[src/rtl/fpga_cg_pkg.sv]
// Shared types and default sizing for the clock-gate enable controller.
package fpga_cg_pkg;

    typedef enum logic [1:0] {
        RUN       = 2'd0,
        IDLE_WAIT = 2'd1,
        GATED     = 2'd2,
        WAKE      = 2'd3
    } cg_state_t;

    localparam int CG_IDLE_CNT_W  = 8;
    localparam int CG_WAKE_SETTLE = 2;
    localparam int CG_GATE_CNT_W  = 16;

endpackage

[src/rtl/fpga_cg_sat_cnt.sv]
// Saturating up-counter; a synchronous clear beats a same-cycle increment.
module fpga_cg_sat_cnt #(
    parameter int W = 16
) (
    input  logic         clk,
    input  logic         rst_b,
    input  logic         clr,
    input  logic         inc,
    output logic [W-1:0] cnt
);

    always_ff @(posedge clk or negedge rst_b) begin
        if (!rst_b) begin
            cnt <= '0;
        end else if (clr) begin
            cnt <= '0;
        end else if (inc && (cnt != '1)) begin
            cnt <= cnt + W'(1);
        end
    end

endmodule

[src/rtl/fpga_cg_en_ctrl.sv]
// Drives the ICG enable: gates after a run of idle cycles, wakes with a settle
// delay and a one-cycle acknowledge, and counts gating events.
//
// state     | meaning
// ----------+------------------------------------------------------------
// RUN       | clock running, waiting for the first qualifying idle cycle
// IDLE_WAIT | counting consecutive idle cycles up to the latched threshold
// GATED     | clock gated, waiting for any break condition
// WAKE      | enable restored, settling before RUN and wake_ack
module fpga_cg_en_ctrl
    import fpga_cg_pkg::*;
#(
    parameter int IDLE_CNT_W  = CG_IDLE_CNT_W,
    parameter int WAKE_SETTLE = CG_WAKE_SETTLE,
    parameter int GATE_CNT_W  = CG_GATE_CNT_W
) (
    input  logic                  clk,
    input  logic                  rst_b,
    input  logic                  cg_req,
    input  logic                  activity,
    input  logic                  dbg_force_on,
    input  logic [IDLE_CNT_W-1:0] idle_thresh,
    input  logic                  gate_cnt_clr,
    output logic                  cg_en,
    output logic                  gated_status,
    output logic                  wake_ack,
    output logic [GATE_CNT_W-1:0] gate_cnt
);

    localparam int SETTLE_W = $clog2(WAKE_SETTLE + 1);
    localparam logic [SETTLE_W-1:0] SETTLE_LAST = SETTLE_W'(WAKE_SETTLE - 1);

    generate
        if (WAKE_SETTLE < 1) begin : g_bad_settle
            $error("fpga_cg_en_ctrl: WAKE_SETTLE must be at least 1");
        end
    endgenerate

    cg_state_t             state, state_nxt;
    logic [IDLE_CNT_W-1:0] idle_cnt, idle_nxt;
    logic [IDLE_CNT_W-1:0] thr, thr_nxt;
    logic [SETTLE_W-1:0]   settle_cnt, settle_nxt;
    logic                  wake_pend;
    logic                  qual;

    assign qual = cg_req && !activity && !dbg_force_on;

    always_comb begin
        state_nxt  = state;
        idle_nxt   = idle_cnt;
        thr_nxt    = thr;
        settle_nxt = settle_cnt;
        case (state)
            RUN: begin
                if (qual) begin
                    state_nxt = IDLE_WAIT;
                    idle_nxt  = '0;
                    thr_nxt   = (idle_thresh == '0) ? IDLE_CNT_W'(1) : idle_thresh;
                end
            end
            IDLE_WAIT: begin
                // a break always wins over reaching the threshold
                if (!qual) begin
                    state_nxt = RUN;
                    idle_nxt  = '0;
                end else if (idle_cnt == thr - IDLE_CNT_W'(1)) begin
                    state_nxt = GATED;
                    idle_nxt  = '0;
                end else begin
                    idle_nxt = idle_cnt + IDLE_CNT_W'(1);
                end
            end
            GATED: begin
                if (!qual) begin
                    state_nxt  = WAKE;
                    settle_nxt = '0;
                end
            end
            WAKE: begin
                if (settle_cnt == SETTLE_LAST) begin
                    state_nxt  = RUN;
                    settle_nxt = '0;
                end else begin
                    settle_nxt = settle_cnt + SETTLE_W'(1);
                end
            end
            default: begin
                state_nxt  = RUN;
                idle_nxt   = '0;
                settle_nxt = '0;
            end
        endcase
    end

    always_ff @(posedge clk or negedge rst_b) begin
        if (!rst_b) begin
            state      <= RUN;
            idle_cnt   <= '0;
            thr        <= IDLE_CNT_W'(1);
            settle_cnt <= '0;
        end else begin
            state      <= state_nxt;
            idle_cnt   <= idle_nxt;
            thr        <= thr_nxt;
            settle_cnt <= settle_nxt;
        end
    end

    // Outputs are decoded from the registered state one cycle later, so cg_en
    // is a plain flop output and cannot glitch.
    always_ff @(posedge clk or negedge rst_b) begin
        if (!rst_b) begin
            cg_en        <= 1'b1;
            gated_status <= 1'b0;
            wake_pend    <= 1'b0;
            wake_ack     <= 1'b0;
        end else begin
            cg_en        <= (state != GATED);
            gated_status <= (state == GATED);
            wake_pend    <= (state == WAKE) && (state_nxt == RUN);
            wake_ack     <= wake_pend;
        end
    end

    fpga_cg_sat_cnt #(
        .W (GATE_CNT_W)
    ) u_gate_cnt (
        .clk   (clk),
        .rst_b (rst_b),
        .clr   (gate_cnt_clr),
        .inc   ((state == GATED) && !gated_status),
        .cnt   (gate_cnt)
    );

endmodule

[config.mk]
export PLATFORM = asap7
export DESIGN_NAME = fpga_cg_en_ctrl
export DESIGN_NICKNAME = d
export VERILOG_FILES = /design/src/rtl/fpga_cg_pkg.sv /design/src/rtl/fpga_cg_sat_cnt.sv /design/src/rtl/fpga_cg_en_ctrl.sv
export SDC_FILE = /design/constraint.sdc
export NUM_CORES = 1
export LEC_CHECK = 0
export ABC_CLOCK_PERIOD_IN_PS = 490
export BUFFER_PORTS_ARGS = -buffer_cell BUFx4_ASAP7_75t_R
export CORE_MARGIN = 1
export CORE_UTILIZATION = 40
export CORNER = TC
export DETAILED_ROUTE_END_ITERATION = 6
export PLACE_DENSITY = 0.66
export REMOVE_ABC_BUFFERS = 1
export SYNTH_ARGS = -nofsm -noshare
export SYNTH_HDL_FRONTEND = slang
export SYNTH_HIERARCHICAL = 1
export SYNTH_MINIMUM_KEEP_SIZE = 0
export SYNTH_SLANG_ARGS = --single-unit
[constraint.sdc]
# times in ps, capacitances in fF
create_clock -name clk -period 490 [get_ports clk]
set_input_delay 122.5 -clock clk [delete_from_list [all_inputs] [get_ports clk]]
set_output_delay 122.5 -clock clk [all_outputs]
set_load 3 [all_outputs]
==> results.cfg, run 1 <==
[status]
status = complete, no violations

[clock_network]
cts_max_level = 2
cts_setup_buffers = 0
postCtsHoldBufs = 0
cts_root_buf = BUFx2
cts_tree = done
numCtsBuffers = 5
cts.sinks = 40
cts.reportedPaths.clkPinSlew_ps = 38
post_cts_resized = 0
clock_path_buffers = 2
clock_latency_ps = 54

[place]
dp_hpwl_um = 404
placed_cell_area_um2 = 39.4
port_buffers = 32
dp_cells = 368
place_congestion = 0.524

[routing]
dr.pass1.iters = 2
vias = 2220
antenna_left = 0
drc_errors = 0
wl_per_cell_um = 1.39
drt-total-wl_um = 523
drt-initial-drc-count = 58
drt-vias-per-instance = 5.90

[setup_path]
worstPathMaxFanout = 15
worstSetupPathType = reg -> reg
cp_slowest_cell = DFFASRHQNx1
cp-start-kind = flop
cp_top_family = simple AND/OR/NAND/NOR gates
crit_chain = AND5x2, MAJx2, OR2x2, AO221x1, OA21x2, AND5x1, AO21x1
end_kind = flop
path_buf_inv = 0
arrival_ps = 376
slowest_delay_ps = 91
reg2reg_slack_ps = 152
crit_required_ps = 527

[timing]
fin_crit_ps = 338
tightest_slew_ps = 98.3
setup_tns_ps = 0
drv_slew = 0
rsz0062_at_grt = no
finClkSkew_ps = 5.28
slew_headroom = 0.693
hold_viol_final = 0
fmax_mhz = 2960
final-setup-viol-count = 0
finalCritPeriodShare = 0.690

[synthesis]
yosys_register_bits = 40
netlist_top_cells_count = DFFASRHQNx1, INVx1, NAND2x1, AO21x1, AND3x1
syn_inst = 240
syn-mean-instance-area_um2 = 0.139
ys_seq_area_frac = 0.455
yosysTopAreaCellShare = 0.455
async_flop_share = 1.00
ys.flop_type = DFFASRHQNx1
synth.area.top_cells = DFFASRHQNx1, INVx1, NAND2x1
yosys_warnings = 33
syn-cell-area_um2 = 33.3
yosysTopAreaCell = DFFASRHQNx1
synth.distinct_cells = 34

[pwr]
sw_frac_of_total = 0.378
pwr-share-clk = 0.207
power_frac_comb = 0.355
seqPwrFrac = 0.438
irDropWorstVdd_mv = 1.42
p_int_w = 0.000163
p_sw_w = 0.0000986
power.density_nw_per_um2 = 6520
p_total_w = 0.000261
p_leak_nw = 29.4

[cells_and_area]
n_fill_cell = 458
multi_input_area_um2 = 15.5
fin_nets = 323
drive_gt1_frac = 0.271
area_delta_synth_final_pct = 20.3
instances_no_fill = 376
regArea_um2 = 15.2
n_antenna_cell = 0
design_area_um2 = 40.1

[grt]
grt_pass1_wl_um = 888
grt_pass1_vias = 2092
gr-total-overflow = 0
track_usage = 0.0547
grt_max_degree = 41

[floorplan]
ios = 33
num_rows = 33
die_area_um2 = 124
die_x_um = 11.1
coreArea_um2 = 80.8
die_y_um = 11.1
initial_utilization = 0.412

[worst_hold_path]
hold_path_class = reg -> reg

[job]
drv_cap = 0
registers in the layout (all words and copies together) (netlist names):
name,cells
thr,8
u_gate_cnt/cnt,16
settle_cnt,2
state,2
cg_en,1
gated_status,1
idle_cnt,8
wake_pend,1
wake_ack,1
routing by layer:
layer  share of wire  track usage  wire, um  up-vias
M3              0.50        0.111       263       80
M5             0.027       0.0166        14        0
M2              0.40        0.117       210     1230
M4             0.067       0.0222        35       15
M7                 0            0         0        -
M6                 0            0         0        0
M1                 -            -         -      895
path summary, 6_finish.rpt:
kind,from,endpoint,depth (start not counted)
min,wake_pend,wake_ack,1
min in group asynchronous,rst_b,u_gate_cnt/cnt[12],1
max reg2reg,thr[0],idle_cnt[5],7
min reg2reg,wake_pend,wake_ack,1
max in group asynchronous,rst_b,thr[0],1
max,thr[0],idle_cnt[5],7
layout by cell type, fill, tap and decap left out, drive strengths merged, types with 2 or more instances in the layout:
master,count
AOI21,5
AND5,3
OR2,7
OR3,16
AO221,2
NAND2,20
XNOR2,7
OAI21,6
INV,41
TIEHI,40
OA21,12
OR4,11
XOR2,3
BUF,39
AND2,5
NOR2,7
DFFASRHQN,40
AND3,17
AND4,2
AO22,2
AO21,20
area by class of cell:
type	instances	area share
clock inverter	1	0.00182
multi-input combinational	150	0.387
tap	66	0.0480
tie	40	0.0437
timing repair buffer	32	0.0815
sequential	40	0.378
clock buffer	7	0.0160
inverter	40	0.0437
kinds of logic after synthesis:
family                     synth area share
buffers and inverters                0.0766
other                               0.00263
and+or+nand+nor                       0.251
adders and majority gates           0.00394
xor gates and xnor gates             0.0486
DFF                                   0.455
AOI/OAI and AO/OA                     0.162
stage by stage:
| step | hold WS, ps | setup WS (ps) | utilization |
|---|---|---|---|
| 5_1_grt | 43.3 | 145 | 0.496 |
| 6_report | 41.6 | 152 | 0.496 |
| 3_5_place_dp | 47.5 | 145 | 0.487 |
| 4_1_cts | 41.0 | 152 | 0.496 |
| 2_1_floorplan | 46.6 | 180 | - |
| 3_3_place_gp | 46.8 | 147 | 0.487 |
power groups by stage:
stage                     clock network [W]  logic [W]  registers [W]
after global routing              0.0000580  0.0000976       0.000116
final                             0.0000539  0.0000928       0.000114
after CTS                         0.0000549  0.0000934       0.000115
after detailed placement                  0  0.0000933       0.000117
after floorplan                           0  0.0000793       0.000114
after global placement                    0  0.0000920       0.000117
worst reg2reg max path, stage delays in order, from the launching register on:
cell,delay [ps]
DFFASRHQNx1,91
AND5x2,50
MAJx2,26
OR2x2,18
AO221x1,28
OA21x2,43
AND5x1,49
AO21x1,17
(Power assumes the default switching activity.)
==> run 2, diff against run 1 <==
--- a/config.mk
+++ b/config.mk
@@ -5,7 +5,7 @@
 export SDC_FILE = /design/constraint.sdc
 export NUM_CORES = 1
 export LEC_CHECK = 0
-export ABC_CLOCK_PERIOD_IN_PS = 490
+export ABC_CLOCK_PERIOD_IN_PS = 345
 export BUFFER_PORTS_ARGS = -buffer_cell BUFx4_ASAP7_75t_R
 export CORE_MARGIN = 1
 export CORE_UTILIZATION = 40
==> constraint.sdc (replaced) <==
# times in ps, capacitances in fF
create_clock -name clk -period 345 [get_ports clk]
set_input_delay 86.25 -clock clk [delete_from_list [all_inputs] [get_ports clk]]
set_output_delay 86.25 -clock clk [all_outputs]
set_load 3 [all_outputs]
==> run 2 against run 1 <==
Compared with the run above:
- hold slack got worse by 3.2 ps
- largest cell class unchanged
- sequential share of layout area shrank 0.48 points
- die area unchanged
- routed wire length up 2.5%
- critical path depth did not move
==> results.cfg, run 2 (synthesized netlist as in run 1, its figures left out) <==
[routing]
drt-initial-drc-count = 61
antenna_left = 0
top_layer_used = M5
vias = 2245
m2_length_um = 216
route.m3.wl_um = 271
dr.pass1.iters = 2
drt-total-wl_um = 536
route.m4.wl_um = 35
drc_errors = 0
drt-vias-per-instance = 5.91
wl_per_cell_um = 1.41

[setup_path]
cp_top_family = simple AND/OR/NAND/NOR gates
cp-start-kind = flop
crit_required_ps = 385
end_kind = flop
path_buf_inv = 0
slowest_delay_ps = 90
crit_chain = AND5x2, MAJx2, OR2x2, AO221x1, OA21x2, AND5x1, AO21x1
worstSetupPathType = reg -> reg
regToRegEndpoint = idle_cnt[5]
worstPathMaxFanout = 15
reg2reg_from = thr[0]
reg2reg_slack_ps = 14
arrival_ps = 372
cp_slowest_cell = DFFASRHQNx1
r2r_cells = 7

[floorplan]
die_area_um2 = 124
coreArea_um2 = 80.8
num_rows = 33
ios = 33
initial_utilization = 0.412
die_y_um = 11.1
die_x_um = 11.1

[grt]
gr-total-overflow = 0
grt_max_degree = 41
grt_pass1_vias = 2152
grt_pass1_wl_um = 909
track_usage = 0.0556

[pwr]
p_leak_nw = 30.3
irDropWorstVdd_mv = 2.44
power.density_nw_per_um2 = 9630

[worst_hold_path]
hold_path_class = in -> reg
min_to = u_gate_cnt/cnt[15]
worstHoldStart = gate_cnt_clr
whs_path_depth = 2

[timing]
slew_headroom = 0.688
finClkSkew_ps = 5.99
rsz0062_at_grt = no
hold_viol_final = 0
setup_tns_ps = 0
fmax_mhz = 3020
finalCritPeriodShare = 0.961
worst_slack_ps = 13.5
tightest_slew_ps = 99.7
fin_crit_ps = 331
final-setup-viol-count = 0
drv_slew = 0

[clock_network]
postCtsHoldBufs = 0
cts_max_level = 2
numCtsBuffers = 5
cts.reportedPaths.clkPinSlew_ps = 39
cts_root_buf = BUFx2
clock_latency_ps = 56
post_cts_resized = 0
cts.sinks = 40
cts_setup_buffers = 0
clock_path_buffers = 2
cts_tree = done

[cells_and_area]
top_register = u_gate_cnt/cnt
final_cell_mix = INVx1, DFFASRHQNx1, TIEHIx1, BUFx4, NAND2x1
n_fill_cell = 486
instances_no_fill = 380
drive_gt1_frac = 0.280
n_antenna_cell = 0
largest_register_ffs = 16
fin_nets = 327
area_delta_synth_final_pct = 21.8
largest_registers = u_gate_cnt/cnt: 16 flops, idle_cnt: 8 flops, thr: 8 flops

[place]
place_congestion = 0.517
preCtsSetupSlack_ps = 18.6
dp_hpwl_um = 410
port_buffers = 32
dp_cells = 372

[status]
status = complete, no violations

[job]
drv_cap = 0
==> run 2: cell count changes in the layout (fill, tap and decap cells not counted) <==
cell    before  now
BUFx10       1    2
BUFx2        6    5
BUFx3        0    4
INVx3        1    0
INVx5        0    1
==> run 2: area by class of cell <==
cell class / count / area, um^2 / area share
multi-input combinational: 150 / 15.5 / 0.382
sequential: 40 / 15.2 / 0.374
timing repair buffer: 36 / 3.62 / 0.0891
tap: 66 / 1.92 / 0.0474
inverter: 40 / 1.75 / 0.0431
tie: 40 / 1.75 / 0.0431
clock buffer: 7 / 0.773 / 0.0190
clock inverter: 1 / 0.102 / 0.00252
==> run 2: where the power goes <==
group / switching (W) / internal (W) / total, W
sequential: 0.0000269 / 0.000126 / 0.000153
combinational: 0.0000692 / 0.0000800 / 0.000149
clock: 0.0000479 / 0.0000409 / 0.0000887
total: 0.000144 / 0.000247 / 0.000391
==> run 2: stage by stage <==
step,cell area (um^2),hold WS [ps],total power [W],utilization
finish,40.6,38.4,0.000391,0.502
global route,40.6,33.6,0.000407,0.502
CTS,40.6,36.7,0.000393,0.502
detailed placement,39.7,47.6,0.000307,0.491
global placement,39.7,47.0,0.000305,0.491
floorplan,34.2,46.6,0.000275,-
==> run 2: worst max-delay path by stage <==
stage / from / end / slack [ps] / cells after the start
floorplan: thr[0] / idle_cnt[5] / 35 / 7
global placement: thr[0] / idle_cnt[5] / 28 / 7
detailed placement: thr[0] / idle_cnt[5] / 19 / 7
CTS: thr[0] / idle_cnt[5] / 14 / 7
global route: thr[0] / idle_cnt[5] / 7 / 7
finish: thr[0] / idle_cnt[5] / 14 / 7
==> run 2: metal layers <==
| layer | vias up | GRT usage |
|---|---|---|
| M1 | 904 | - |
| M5 | 0 | 0.0173 |
| M2 | 1239 | 0.118 |
| M4 | 16 | 0.0229 |
| M6 | 0 | 0 |
| M7 | - | 0 |
| M3 | 86 | 0.113 |
